==> src/rtl/alu_result_stage.sv <==
// Registered result stage behind the ALU units: opcode result select, Z/N/C/V flags,
// operand-a accumulator and a small valid/ready output FIFO.
module alu_result_stage #(
  parameter int WIDTH = 16,
  parameter int DEPTH = 2
) (
  input  logic             clk,
  input  logic             rst,
  input  logic             in_valid,
  output logic             in_ready,
  input  logic [3:0]       opcode,
  input  logic [WIDTH-1:0] or_result,
  input  logic [WIDTH-1:0] nor_result,
  input  logic [WIDTH-1:0] and_result,
  input  logic [WIDTH-1:0] nand_result,
  input  logic [WIDTH-1:0] xor_result,
  input  logic [WIDTH-1:0] xnor_result,
  input  logic [WIDTH-1:0] add_result,
  input  logic [WIDTH-1:0] sub_result,
  input  logic             add_carry,
  input  logic             sub_borrow,
  input  logic             add_ovf,
  input  logic             sub_ovf,
  output logic             out_valid,
  input  logic             out_ready,
  output logic [WIDTH-1:0] out_result,
  output logic [3:0]       out_flags,
  output logic             out_err,
  output logic [WIDTH-1:0] acc
);

  localparam int PW = (DEPTH > 1) ? $clog2(DEPTH) : 1;
  localparam int CW = $clog2(DEPTH + 1);
  localparam int EW = WIDTH + 5;

  function automatic logic [PW-1:0] ptr_inc(input logic [PW-1:0] p);
    if (p == PW'(DEPTH - 1)) ptr_inc = '0;
    else                     ptr_inc = p + PW'(1);
  endfunction

  function automatic logic [3:0] calc_flags(input logic [WIDTH-1:0] res, input logic c,
                                            input logic v, input logic err);
    if (err) calc_flags = 4'b0000;
    else     calc_flags = {(res == '0), res[WIDTH-1], c, v};
  endfunction

  logic [EW-1:0]    r_mem [DEPTH];
  logic [PW-1:0]    r_wr_ptr;
  logic [PW-1:0]    r_rd_ptr;
  logic [CW-1:0]    r_count;
  logic [EW-1:0]    r_head;
  logic [WIDTH-1:0] r_acc;

  logic [WIDTH-1:0] w_result;
  logic             w_c;
  logic             w_v;
  logic             w_err;
  logic [EW-1:0]    w_entry;
  logic             w_accept;
  logic             w_push;
  logic             w_pop;
  logic             w_acc_upd;
  logic [PW-1:0]    w_rd_next;
  logic [CW-1:0]    w_count_next;
  logic [EW-1:0]    w_head_next;

  assign in_ready  = (r_count < CW'(DEPTH));
  assign out_valid = (r_count != '0);
  assign {out_err, out_flags, out_result} = r_head;
  assign acc       = r_acc;

  assign w_accept  = in_valid & in_ready;
  assign w_push    = w_accept & (opcode != 4'd0);
  assign w_acc_upd = w_accept & (opcode >= 4'd1) & (opcode <= 4'd9);
  assign w_pop     = out_valid & out_ready;

  // Opcode result select and entry formation
  always_comb begin
    w_result = '0;
    w_c      = 1'b0;
    w_v      = 1'b0;
    w_err    = 1'b0;
    case (opcode)
      4'd0: w_result = '0;
      4'd1: w_result = or_result;
      4'd2: w_result = nor_result;
      4'd3: w_result = and_result;
      4'd4: w_result = nand_result;
      4'd5: w_result = xor_result;
      4'd6: w_result = xnor_result;
      4'd7: begin w_result = add_result; w_c = add_carry;  w_v = add_ovf; end
      4'd8: begin w_result = sub_result; w_c = sub_borrow; w_v = sub_ovf; end
      4'd9: w_result = '0;
      default: w_err = 1'b1;
    endcase
    w_entry = {w_err, calc_flags(w_result, w_c, w_v, w_err), w_result};
  end

  // Next head: the incoming entry when it becomes the head this edge, else stored data
  always_comb begin
    if (w_pop) w_rd_next = ptr_inc(r_rd_ptr);
    else       w_rd_next = r_rd_ptr;
    if (w_push && (w_rd_next == r_wr_ptr)) w_head_next = w_entry;
    else                                   w_head_next = r_mem[w_rd_next];
    case ({w_push, w_pop})
      2'b10:   w_count_next = r_count + CW'(1);
      2'b01:   w_count_next = r_count - CW'(1);
      default: w_count_next = r_count;
    endcase
  end

  // FIFO, head register and accumulator state
  always_ff @(posedge clk) begin
    if (rst) begin
      for (int i = 0; i < DEPTH; i++) r_mem[i] <= '0;
      r_wr_ptr <= '0;
      r_rd_ptr <= '0;
      r_count  <= '0;
      r_head   <= '0;
      r_acc    <= '0;
    end else begin
      if (w_push) begin
        r_mem[r_wr_ptr] <= w_entry;
        r_wr_ptr        <= ptr_inc(r_wr_ptr);
      end
      r_rd_ptr <= w_rd_next;
      r_count  <= w_count_next;
      if (w_count_next != '0) r_head <= w_head_next;
      if (w_acc_upd) r_acc <= w_result;
    end
  end

endmodule

==> config.mk <==
export PLATFORM = asap7
export DESIGN_NAME = alu_result_stage
export DESIGN_NICKNAME = d
export VERILOG_FILES = /design/src/rtl/alu_result_stage.sv
export SDC_FILE = /design/constraint.sdc
export NUM_CORES = 1
export LEC_CHECK = 0
export ABC_AREA = 0
export BUFFER_PORTS_ARGS = -buffer_cell BUFx4_ASAP7_75t_R
export CORE_MARGIN = 3
export CORE_UTILIZATION = 45
export CORNER = TC
export CTS_CLUSTER_SIZE = 28
export DETAILED_ROUTE_END_ITERATION = 8
export GPL_ROUTABILITY_DRIVEN = 0
export PLACE_DENSITY = 0.81
export SLEW_MARGIN = 0
export SYNTH_ARGS = -nofsm -noshare
export SYNTH_HDL_FRONTEND = slang
export SYNTH_SLANG_ARGS = --single-unit
==> constraint.sdc <==
# times in ps, capacitances in fF
create_clock -name clk -period 1090 [get_ports clk]
set_input_delay 218 -clock clk [delete_from_list [all_inputs] [get_ports clk]]
set_output_delay 218 -clock clk [all_outputs]
set_load 2 [all_outputs]
### Word-level counts from Yosys, hierarchy flattened

Memories as Yosys holds them, arrays and structs flattened. A register that Yosys moved wholly into a read port is not among the register bits.
Cells that the tools add are included.

| operators by class | value |
|---|---|
| $add $sub $neg | 4 |
| $mul | 0 |
| divide/modulo/power cells | 0 |
| order comparisons | 3 |
| equality and inequality tests | 11 |
| shift-type cells | 0 |
| muxes and demuxes | 17 |
| bitwise operators | 5 |
| reductions and logical operators | 7 |

Operators by type and width:

| cell | number |
|---|---|
| 16-bit one-hot mux with 8 select lines | 1 |
| 21-bit 2-to-1 mux | 1 |
| 21-bit OR reduction | 1 |
| 4-bit by 3-bit == test with 1-bit output (second input constant) | 4 |
| 16-bit zero test | 1 |
| 1-bit 2-to-1 mux | 11 |
| 10-bit OR reduction | 1 |
| 4-bit by 2-bit == test with 1-bit output (second input constant) | 2 |
| 4-bit == test (second input constant) | 2 |
| 1-bit AND | 5 |
| 4-bit by 1-bit == test with 1-bit output (second input constant) | 1 |
| 4-bit by 1-bit greater-or-equal comparator with 1-bit output (second input constant) | 1 |
| 4-bit <= comparator (second input constant) | 1 |
| 4-bit zero test | 1 |
| 4-bit 2-to-1 mux | 1 |
| 1-bit one-hot mux with 2 select lines | 2 |
| 2-bit one-hot mux with 2 select lines | 1 |
| 2-bit nonzero test | 2 |
| 4-bit nonzero test | 1 |
| 1-bit adder (second input constant) | 2 |
| 2-bit by 1-bit adder with 2-bit output (second input constant) | 1 |
| 2-bit by 1-bit == test with 1-bit output (second input constant) | 1 |
| 2-bit == test (second input constant) | 1 |
| 2-bit < comparator (second input constant) | 1 |
| 2-bit by 1-bit subtractor with 2-bit output (second input constant) | 1 |

| storage, ports and cells | value |
|---|---|
| bits in registers | 20 |
| latch bits | 0 |
| bits in writable memories | 42 |
| bits in read-only memories | 0 |
| bits of input ports | 140 |
| word-level logic and storage cells | 52 |
| memories | 1 |

Memory list:

| memory | words | bits a word | rd ports | clocked after Yosys merged registers in | wr ports | line | text |
|---|---|---|---|---|---|---|---|
| r_mem | 2 | 21 | 1 | 1 | 2 | 47 | `logic [EW-1:0] r_mem [DEPTH];` |

### Logic depth before layout (Yosys ltp)

Gate-level depths: netlist of run 1.

| depth | value |
|---|---|
| depth after elaboration | 8 |
| gate-level depth with buffers | 10 |
| depth with buffers taken out | 8 |

### Least setup slack after synthesis of run 1

No wires, ideal clock.

| timing path | value |
|---|---|
| path type | input to register |
| start point | input port opcode[2] |
| end point | memory r_mem[0][19] in the netlist's numbering |
| library setup time | 20.3 ps |
| arrival time | 521.2 ps |
| required time | 1069.7 ps |
| path slack | 548.5 ps |
| cell stages on the path | 10 |
| buffers on the path | 2 |
| cells stage by stage | BUFx6f -> NOR2x2 -> AND3x2 -> BUFx6f -> AO222x2 -> OR3x1 -> OR4x1 -> OR5x1 -> OR4x2 -> OAI22x1 |

RTL lines:

| element | line | text |
|---|---|---|
| from (decl) | 11 | `input logic [3:0] opcode,` |
| to (decl) | 47 |  |

### Worst setup path after layout of run 1

| timing path | value |
|---|---|
| start point | input port out_ready |
| end point | register r_head[6] (read register of r_mem) |

| on the way | value |
|---|---|
| cells in the longest elaborated chain, start to end | 4 |

RTL lines:

| element | line | text |
|---|---|---|
| from (decl) | 25 | `input logic out_ready,` |
| 1-bit AND (*) | 75 | `assign w_pop = out_valid & out_ready;` |
| 2-bit by 1-bit == test with 1-bit output or 2-bit == test (tied branches) | 105 | `case ({w_push, w_pop})` |
| 2-bit one-hot mux with 2 select lines | 105 |  |
| 2-bit nonzero test | 128 | `if (w_count_next != '0) r_head <= w_head_next;` |
| to (decl) | 51 | `logic [EW-1:0] r_head;` |

Mark *: on every way between the ends. The rest lies on a longest branch, timed or not.
A chain may end at the register's enable or synchronous reset.

==> results of run 1 <==
routing by layer:
| layer | global-route usage | up-vias | share of wire |
|---|---|---|---|
| M7 | 0 | - | 0 |
| M6 | 0 | 0 | 0.0025 |
| M5 | 0.03618 | 6 | 0.071 |
| M4 | 0.07773 | 123 | 0.24 |
| M3 | 0.1395 | 737 | 0.40 |
| M2 | 0.1482 | 3189 | 0.28 |
| M1 | - | 2324 | - |
final cells by class:
class                   count  area (sq um)  share of cell area
multi-input cells         363         38.49              0.4420
flip-flops and latches     80         23.33              0.2679
clock buffers              15         1.662             0.01909
clock inverters             1       0.07290           0.0008371
repair buffers            180         18.34              0.2106
well taps                  88         2.566             0.02947
inverters                  58         2.624             0.03014
sequential cells by signal, summed over array words and instances, names as in the netlist:
register / cells
acc: 16
r_wr_ptr: 1
r_rd_ptr: 1
r_head: 20
r_mem: 40
r_count: 2
kinds of logic after synthesis:
group / after synthesis / synth area share
buffers and inverters: 107 / 0.09921
AO/OA/AOI/OAI: 179 / 0.3030
flip-flops: 80 / 0.3399
XOR/XNOR: 4 / 0.009348
AND/OR/NAND/NOR: 180 / 0.2486
through the flow:
step | cells | setup WS [ps]
after global routing | 785 | 497.0
final | 785 | 508.8
after floorplan | 550 | 548.5
after CTS | 785 | 512.0
after detailed placement | 769 | 446.9
after global placement | 769 | 449.7
cell usage in the layout (no fill, tap or decap), types with 2 or more instances in the layout:
master	count
AND2x2	17
AND3x1	42
AND4x1	10
AND4x2	4
AND5x1	11
AO21x1	56
AO221x1	4
AO222x2	10
AO22x1	16
AO32x1	10
AOI211x1	6
AOI22x1	2
BUFx3	2
BUFx4	187
BUFx4f	4
DFFHQNx1	80
INVx1	55
INVx2	2
NAND2x1	20
NOR2x1	16
NOR2x2	2
NOR3x1	2
OA211x2	49
OA21x2	7
OAI21x1	10
OAI22x1	6
OR3x1	36
OR4x1	11
OR5x1	2
XNOR2x2	4
how the worst max path moves through the flow:
stage              start            to  slack (ps)
4_1_cts        out_ready    r_head[18]         512
2_1_floorplan  opcode[2]  r_mem[0][19]         549
3_3_place_gp   out_ready    r_head[18]         450
6_report       out_ready     r_head[6]         509
5_1_grt        out_ready    r_head[18]         497
3_5_place_dp   out_ready    r_head[18]         447
power breakdown:
| part | internal, W | switching [W] |
|---|---|---|
| Combinational | 0.0000579 | 0.0000511 |
| Clock | 0.0000266 | 0.0000290 |
| Sequential | 0.000102 | 0.00000490 |
==> metrics.md, run 1 <==
| Metric | Value |
|---|---|
| Crit path capture type | flop |
| Critical path arrival | between 600 and 700 ps |
| Vias after detailed routing | ~6400 |
| IO Pins | 179 |
| Critical path depth | 9 |
| Clock Sinks | 80 |
| Site Rows | 44 |
| Skew final | around 3.1 ps |
| Register area share after synthesis | 0.3399 |
| Finished Core Util | 0.5954 |
| Cts bufs inserted | 9 |
| Crit-path cells | BUFx4 -> AO21x1 -> NAND2x1 -> BUFx3 -> XNOR2x2 -> NAND2x1 -> OA211x2 -> OR3x1 -> OA211x2 |
| Nets | 832 |
| Run status | finished clean |
| First-pass GRT wire length | 3417 microns |
| N_diodes | 0 |
| Min-delay src | r_mem[0][12] |
| TritonRoute pass-1 iters | 4 |
| Yosys warnings | 1 |
| Fin area | 87.09 sq um |
| Mean post-synth cell area | 0.1248 sq um |
| Fin. Hold Viols | 0 |
| Crit Reg-Reg Endpoint | r_head[6] |
| Count leader, synth | DFFHQNx1 |
| Max-cap viol count | 0 |
| Fill cells | about 750 |
| Slowest stage cell, crit path | XNOR2x2 |
| GRT Resource Usage Total | 0.08079 |
| Routed WL | 2368 microns |
| Count of cell types in the netlist | 42 |
| Asr flop ratio synth | 0 |
| R2R depth | 9 |
| Cell family with most CP delay | compound AO/OA/AOI/OAI gates |
| DRC | 0 |
| WL M4 | 568 microns |
| Setup CP Type | in -> reg |
| Biggest cell delay along the critical path | about 66 ps |
| Synth top area share | 0.3399 |
| Unrepaired setup endpoints after global routing | false |
| Hold buffers post-CTS | 0 |
| Placed cell area | 85.35 sq um |
| Htree depth | 3 |
| DR vias/cell | 8.126 |
| CP Launch Type | primary input |
| Worst Path Buf+Inv | 2 |
| Post-CTS Setup Repair Bufs | 0 |
| Share of layout cells above drive strength 1 | 0.4290 |
| M2 Routed Length | 667 microns |
| Final Critical Period | between 500 and 600 ps |
| Leak | 81.33 nW |
| Die height | 18.35 microns |
| Core Footprint | 146.3 sq um |
| Number of global-route vias before repair | between 5000 and 6000 |
| Longest Clk Path Bufs | 2 |
| Post-DRT Antenna Nets | 0 |
| TritonCTS clock tree | done |
| Die width | 18.35 microns |
| Hold WC Path Type | reg -> reg |
| Largest cells by area after synthesis | DFFHQNx1 (34%), OA211x2 (8.3%), AO21x1 (7.1%) |
| Reg clk slew, reported paths | 24 ps |
| Port-buffer cells | between 150 and 200 |
| Clock root buffer | BUFx4 |
| Detailed Place HPWL | approximately 1900 microns |
| Cell taking the most area after synthesis | DFFHQNx1 |
| Final setup fails | 0 |
| Post-synth top cells | DFFHQNx1 (80), AO21x1 (56), INVx1 (55), OA211x2 (49), AND3x1 (42) |
| Final Power | 0.0002712 W |
| Origin of the critical flop-to-flop path | r_count[0] |
| Actual slew at the worst max-slew pin | 243.2 ps |
| PwrDens | 3114 nW/um^2 |
| Worst hold path stage count | 1 |
| Final period util | 0.5332 |
| VDD IR-drop max | 844.1 uV |
| Worst skew pair latency | 63 ps |
| Top FF cell, synth | DFFHQNx1 |
| Die area | 336.7 sq um |
| Mean routed wirelength per cell | 3.017 microns |
| Hold Path End | r_mem[0][12] |
| Max_slew headroom | 0.2400 |
| Setup_tns | 0 ps |
| Synth Cell Area | 68.63 sq um |
| Largest net degree at the start of global routing | 45 |
| Maximum clock rate | around 1700 MHz |
| WHS | 52.14 ps |
| FF-to-FF setup slack | 595 ps |
| Final number of max-transition violations | 0 |
| Synthesized flop and latch total | 80 |
| Post-CTS Resized | 0 |
| Area growth syn-to-layout | 26.90% |
| Critical path data required time | 1147 ps |
| Initial Utilization | 0.4692 |
| Syn_nets | 690 |
| Maximum fanout along the worst path | 34 |
| Initial DRC Count | 191 |
| DR WL M3 | roughly 960 microns |
| Gate Count Post-Synth | 550 |
| Grt ovf | 0 |
Power figures use the tool's default switching activity.
==> run 2: changes to the inputs <==
==> constraint.sdc (replaced) <==
# times in ps, capacitances in fF
create_clock -name clk -period 575 [get_ports clk]
set_input_delay 115 -clock clk [delete_from_list [all_inputs] [get_ports clk]]
set_output_delay 115 -clock clk [all_outputs]
set_load 2 [all_outputs]
==> metrics.md, run 2 (same netlist as run 1, synthesis figures left out) <==
| Metric | Value |
|---|---|
| Run status | finished clean |
| Leak | between 80 and 90 nW |
| Largest register FFs | 40 |
| First-pass GRT wire length | 3502 microns |
| WHS | 52.54 ps |
| Cts bufs inserted | 9 |
| GRT Resource Usage Total | 0.08278 |
| Largest net degree at the start of global routing | 45 |
| TritonCTS clock tree | done |
| DRC | 0 |
| Int Pwr | 0.0003450 W |
| Detailed Place HPWL | 1936 microns |
| IO Pins | roughly 180 |
| Crit path capture type | flop |
| R2R depth | 8 |
| CP Launch Type | primary input |
| Vias after detailed routing | 6427 |
| Core Footprint | 146.3 sq um |
| Port-buffer cells | around 180 |
| Nets | 838 |
| Setup CP Type | in -> reg |
| Grt ovf | 0 |
| Final number of max-transition violations | 0 |
| Largest reg by FF count | r_mem |
| Die width | approximately 18 microns |
| Sw frac | 0.3154 |
| Site Rows | 44 |
| Origin of the critical flop-to-flop path | r_count[0] |
| Mean routed wirelength per cell | between 3 and 4 microns |
| M2 Resource Use GR | 0.1550 |
| Maximum fanout along the worst path | 20 |
| Max-cap viol count | 0 |
| Logic pwr share | 0.413 |
| Busiest grt layer | M2 |
| Fraction of power consumed by sequential logic | 0.401 |
| Clock power frac | 0.186 |
| Final Critical Period | roughly 460 ps |
| Final worst slack | 116.9 ps |
| Final setup fails | 0 |
| Final period util | 0.7966 |
| Sw Pwr | ~0.00016 W |
| Footprint of the multi-input gates | 38.49 sq um |
| Actual slew at the worst max-slew pin | 146.8 ps |
| N_diodes | 0 |
| Initial DRC Count | roughly 200 |
| Post-DRT Antenna Nets | 0 |
| Most common cell after layout, fill and taps aside | BUFx4 |
| VDD IR-drop max | 2355 uV |
| Post-CTS Resized | 0 |
| Critical path arrival | around 500 ps |
| Skew final | around 4.2 ps |
| Die area | between 300 and 400 sq um |
| Worst hold path stage count | 1 |
| Grt M3 use | 0.1450 |
| Reg clk slew, reported paths | about 22 ps |
| Commonest cells after routing, fill and taps aside | BUFx4 (187), DFFHQNx1 (80), AO21x1 (56) |
| Number of global-route vias before repair | 5804 |
| Worst skew pair latency | 64 ps |
| Hold buffers post-CTS | 0 |
| Htree depth | 3 |
| DR vias/cell | ~8.1 |
| M4 usage | 0.07314 |
| Routed WL | 2392 microns |
| TritonRoute pass-1 iters | 4 |
| Register area | 23.33 sq um |
| Min-delay src | r_mem[0][19] |
| Setup_tns | 0 ps |
| Crit path from | opcode[0] |
| Initial Utilization | 0.4692 |
| Post-CTS Setup Repair Bufs | 0 |
| Max_slew headroom | 0.5412 |
| Unrepaired setup endpoints after global routing | false |
| Critical path data required time | 621 ps |
| Fin. Hold Viols | 0 |
| Post-place setup slack | a little over 60 ps |
| Hold WC Path Type | reg -> reg |
| Area growth syn-to-layout | 27.24% |
| Fill cells | 758 |
| Maximum clock rate | 2183 MHz |
| Share of layout cells above drive strength 1 | 0.4330 |
| Longest Clk Path Bufs | 2 |
| Clock Sinks | 80 |
| PwrDens | 5773 nW/um^2 |
| Clock root buffer | BUFx4 |
| Die height | around 18 microns |
==> run 2: changes by cell type in the layout (fill, tap and decap cells not counted) <==
cell    before  now
BUFx10       1    0
BUFx2        1    4
BUFx3        2    8
BUFx4f       4    2
INVx3        1    0
==> run 2: final timing paths <==
check	end	slack, ps
setup / recovery	r_mem[0][19]	117
hold / removal	r_mem[0][19]	53
setup reg to reg	r_head[18]	148
hold reg to reg	r_mem[0][19]	53
==> run 2: power by group through the flow <==
stage / logic (W) / clock network (W) / registers, W
2_1_floorplan: 0.000147 / 0 / 0.000208
3_3_place_gp: 0.000207 / 0 / 0.000209
3_5_place_dp: 0.000208 / 0 / 0.000209
4_1_cts: 0.000209 / 0.0000940 / 0.000202
5_1_grt: 0.000218 / 0.0000994 / 0.000203
6_report: 0.000208 / 0.0000937 / 0.000202
==> run 2: cell type report <==
cell class              count  area share
multi-input cells         363      0.4408
flip-flops and latches     80      0.2672
repair buffers            186      0.2161
inverters                  58     0.03006
well taps                  88     0.02939
clock buffers              15     0.01653
==> run 2: through the flow <==
stage	std cells	total power, W	util	instance area [sq um]
2_1_floorplan	550	0.0003551	-	68.63
3_3_place_gp	775	0.0004156	0.5871	85.88
3_5_place_dp	775	0.0004176	0.5871	85.88
4_1_cts	790	0.0005051	0.5970	87.32
5_1_grt	790	0.0005206	0.5970	87.32
6_report	790	0.0005041	0.5970	87.32
==> run 2: critical path, cell delays in order <==
cell and delay, ps:
BUFx4 29, INVx1 53, AND4x2 52, AO222x2 45
OR3x1 42, OR4x1 42, OR5x1 51, OR4x2 52
OAI22x1 17
==> run 2: per-layer routing <==
layer	vias to the layer above	routed length, microns
M3	698	996
M2	3272	702
M4	118	515
M6	0	9
M1	2335	-
M5	4	168
M7	-	0
==> run 3: changes to the inputs <==
--- a/config.mk
+++ b/config.mk
@@ -5,7 +5,7 @@
 export SDC_FILE = /design/constraint.sdc
 export NUM_CORES = 1
 export LEC_CHECK = 0
-export ABC_AREA = 0
+export ABC_AREA = 1
 export BUFFER_PORTS_ARGS = -buffer_cell BUFx4_ASAP7_75t_R
 export CORE_MARGIN = 3
 export CORE_UTILIZATION = 45
@@ -13,7 +13,7 @@
 export CTS_CLUSTER_SIZE = 28
 export DETAILED_ROUTE_END_ITERATION = 8
 export GPL_ROUTABILITY_DRIVEN = 0
-export PLACE_DENSITY = 0.81
+export PLACE_DENSITY = 0.82
 export SLEW_MARGIN = 0
 export SYNTH_ARGS = -nofsm -noshare
 export SYNTH_HDL_FRONTEND = slang
==> constraint.sdc (replaced) <==
# times in ps, capacitances in fF
create_clock -name clk -period 378 [get_ports clk]
set_input_delay 75.6 -clock clk [delete_from_list [all_inputs] [get_ports clk]]
set_output_delay 75.6 -clock clk [all_outputs]
set_load 2 [all_outputs]
==> metrics.md, run 3 <==
| Metric | Value |
|---|---|
| Syn_nets | 837 |
| Maximum fanout along the worst path | 12 |
| CP Launch Type | flop |
| Initial Utilization | 0.4661 |
| Number of global-route vias before repair | 6093 |
| Fin area | about 110 sq um |
| Biggest cell delay along the critical path | 73 ps |
| Leak | ~99 nW |
| Worst Path Buf+Inv | 1 |
| Final Power | 0.0009351 W |
| Slowest stage cell, crit path | DFFHQNx1 |
| Max_slew headroom | 0.5890 |
| Unrepaired setup endpoints after global routing | false |
| CP most frequent cell | NAND2x2 |
| Grt ovf | 0 |
| Top FF cell, synth | DFFHQNx1 |
| Final worst slack | 42.55 ps |
| Run status | finished clean |
| Setup CP Type | reg -> reg |
| Cts bufs inserted | 9 |
| N_diodes | 0 |
| Commonest cells after routing, fill and taps aside | BUFx4 (187), INVx1 (119), NOR2x1 (83) |
| FF-to-FF setup slack | 43 ps |
| Compound-Gate Fraction of Synth Area | 0.2500 |
| Largest net degree at the start of global routing | 41 |
| Clock Sinks | 80 |
| DRC | 0 |
| Worst hold path stage count | 2 |
| Final setup fails | 0 |
| Detailed Place HPWL | 1994 microns |
| Crit-path cells | NAND2x2 -> NAND2x2 -> OR2x2 -> NAND2x2 -> XOR2x2 -> NAND3x2 -> BUFx6f -> AND2x2 -> OR3x1 -> AND2x2 |
| Largest cells by area after synthesis | DFFHQNx1 (28%), NAND3x1 (13%), NOR2x1 (8.7%) |
| Post-CTS Setup Repair Bufs | 0 |
| Setup_tns | 0 ps |
| Actual slew at the worst max-slew pin | between 100 and 150 ps |
| Placed cell area | 104.2 sq um |
| Worst skew pair latency | 66 ps |
| Largest register FFs | 40 |
| Skew final | 4.732 ps |
| Max-cap viol count | 0 |
| Die width | 19.66 microns |
| Final number of max-transition violations | 0 |
| Cell family with most CP delay | simple AND/OR/NAND/NOR gates |
| Longest Clk Path Bufs | 2 |
| Origin of the critical flop-to-flop path | r_count[1] |
| Synth Cell Area | 83.91 sq um |
| Cell taking the most area after synthesis | DFFHQNx1 |
| Vias after detailed routing | about 6400 |
| Mean routed wirelength per cell | 2.379 microns |
| Maximum clock rate | 2981 MHz |
| Min-delay src | rst |
| Critical path data required time | 432 ps |
| Simple-gate share of the synthesized area | 0.3442 |
| VDD IR-drop max | around 3000 uV |
| GRT Resource Usage Total | 0.07230 |
| First-pass GRT wire length | between 3000 and 4000 microns |
| R2R depth | 10 |
| Crit path capture type | flop |
| Register area share after synthesis | 0.2780 |
| Initial DRC Count | 143 |
| Htree depth | 3 |
| Mean post-synth cell area | 0.1204 sq um |
| Post-place setup slack | roughly 15 ps |
| Final Critical Period | roughly 340 ps |
| Area growth syn-to-layout | 27.12% |
| Synth top area share | 0.2780 |
| Hold buffers post-CTS | 0 |
| Site Rows | 49 |
| TritonCTS clock tree | done |
| Post-CTS Resized | 0 |
| Post-synth top cells | INVx1 (119), NOR2x1 (83), DFFHQNx1 (80), NAND2x1 (80), OA21x2 (70) |
| Main combinational cell family by area after synthesis | simple AND/OR/NAND/NOR gates |
| Hold Path End | r_count[1] |
| Die height | around 20 microns |
| Post-synthesis xor/xnor area fraction | 0.007646 |
| Fin. Hold Viols | 0 |
| Asr flop ratio synth | 0 |
| Die area | slightly below 400 sq um |
| Count leader, synth | INVx1 |
| PwrDens | 8766 nW/um^2 |
| Count of cell types in the netlist | 32 |
| Clock root buffer | BUFx4 |
| Yosys warnings | 1 |
| WHS | 30.77 ps |
| Most common cell after layout, fill and taps aside | BUFx4 |
| Post-DRT Antenna Nets | 0 |
| Reg clk slew, reported paths | 28 ps |
| Final period util | 0.8874 |
| Critical path arrival | about 390 ps |
| Hold WC Path Type | in -> reg |
| Gate Count Post-Synth | approximately 700 |
| Adder-cell area share of the yosys netlist | 0 |
| DR vias/cell | 6.543 |
| TritonRoute pass-1 iters | 6 |
| Routed WL | 2334 microns |
| Port-buffer cells | 178 |
| Crit Reg-Reg Endpoint | r_head[14] |
| Synthesized flop and latch total | 80 |
| Share of layout cells above drive strength 1 | 0.3794 |
| IO Pins | approximately 180 |
| Nets | 1018 |
| Core Footprint | 180.0 sq um |
| Largest reg by FF count | r_mem |
## run 3: cell types whose count changed after synthesis, sizes merged, moves of 20 or more
cell and delta:
OAI22 +20, NAND3 +66, OR3 -36, INV +69, AND3 -41, OA211 -49
NOR2 +73, OA21 +63, NAND2 +68
## run 3: worst max-delay path by stage
stage | endpoint | from | slack (ps) | cells after the start
after floorplan | r_mem[0][6] | opcode[0] | 50 | 11
after global placement | r_mem[0][19] | opcode[3] | 20 | 13
final | r_head[14] | r_count[1] | 43 | 10
after detailed placement | r_mem[0][19] | opcode[3] | 15 | 13
after CTS | r_head[14] | r_count[1] | 43 | 10
after global routing | r_head[14] | r_count[1] | 33 | 10
## run 3: metal layers
layer / part of all wire / vias to the layer above / track usage / wire length, microns
M7: 0 / - / 0 / 0
M6: 0 / 0 / 0 / 0
M5: 0.053 / 0 / 0.02440 / 123
M4: 0.24 / 78 / 0.08138 / 550
M3: 0.38 / 446 / 0.1144 / 878
M2: 0.34 / 3285 / 0.1414 / 782
M1: - / 2610 / - / -
## run 3: logic make-up after synthesis
logic type / after synthesis
xor gates and xnor gates: 4
DFF: 80
AOI/OAI and AO/OA: 186
buffers and inverters: 167
and+or+nand+nor: 260
## run 3: report_power, final
part | leakage (nW) | switching, W | internal (W)
clock network | 3.40 | 0.000101 | 0.000114
registers | 17.8 | 0.0000155 | 0.000309
logic | 77.4 | 0.000209 | 0.000187
total | 98.6 | 0.000325 | 0.000610
## run 3: cell type report
class / count / area [sq um]
repair buffers: 210 / 21.78
clock buffers: 12 / 1.997
inverters: 127 / 5.745
flip-flops and latches: 80 / 23.33
fillers: 922 / 73.37
well taps: 98 / 2.858
multi-input cells: 450 / 50.51
clock inverters: 4 / 0.4520
## run 3: per-stage QoR
| stage | util | std cells |
|---|---|---|
| CTS | 0.5925 | 981 |
| global route | 0.5925 | 981 |
| finish | 0.5925 | 981 |
| floorplan | - | 697 |
| global placement | 0.5789 | 965 |
| detailed placement | 0.5789 | 965 |
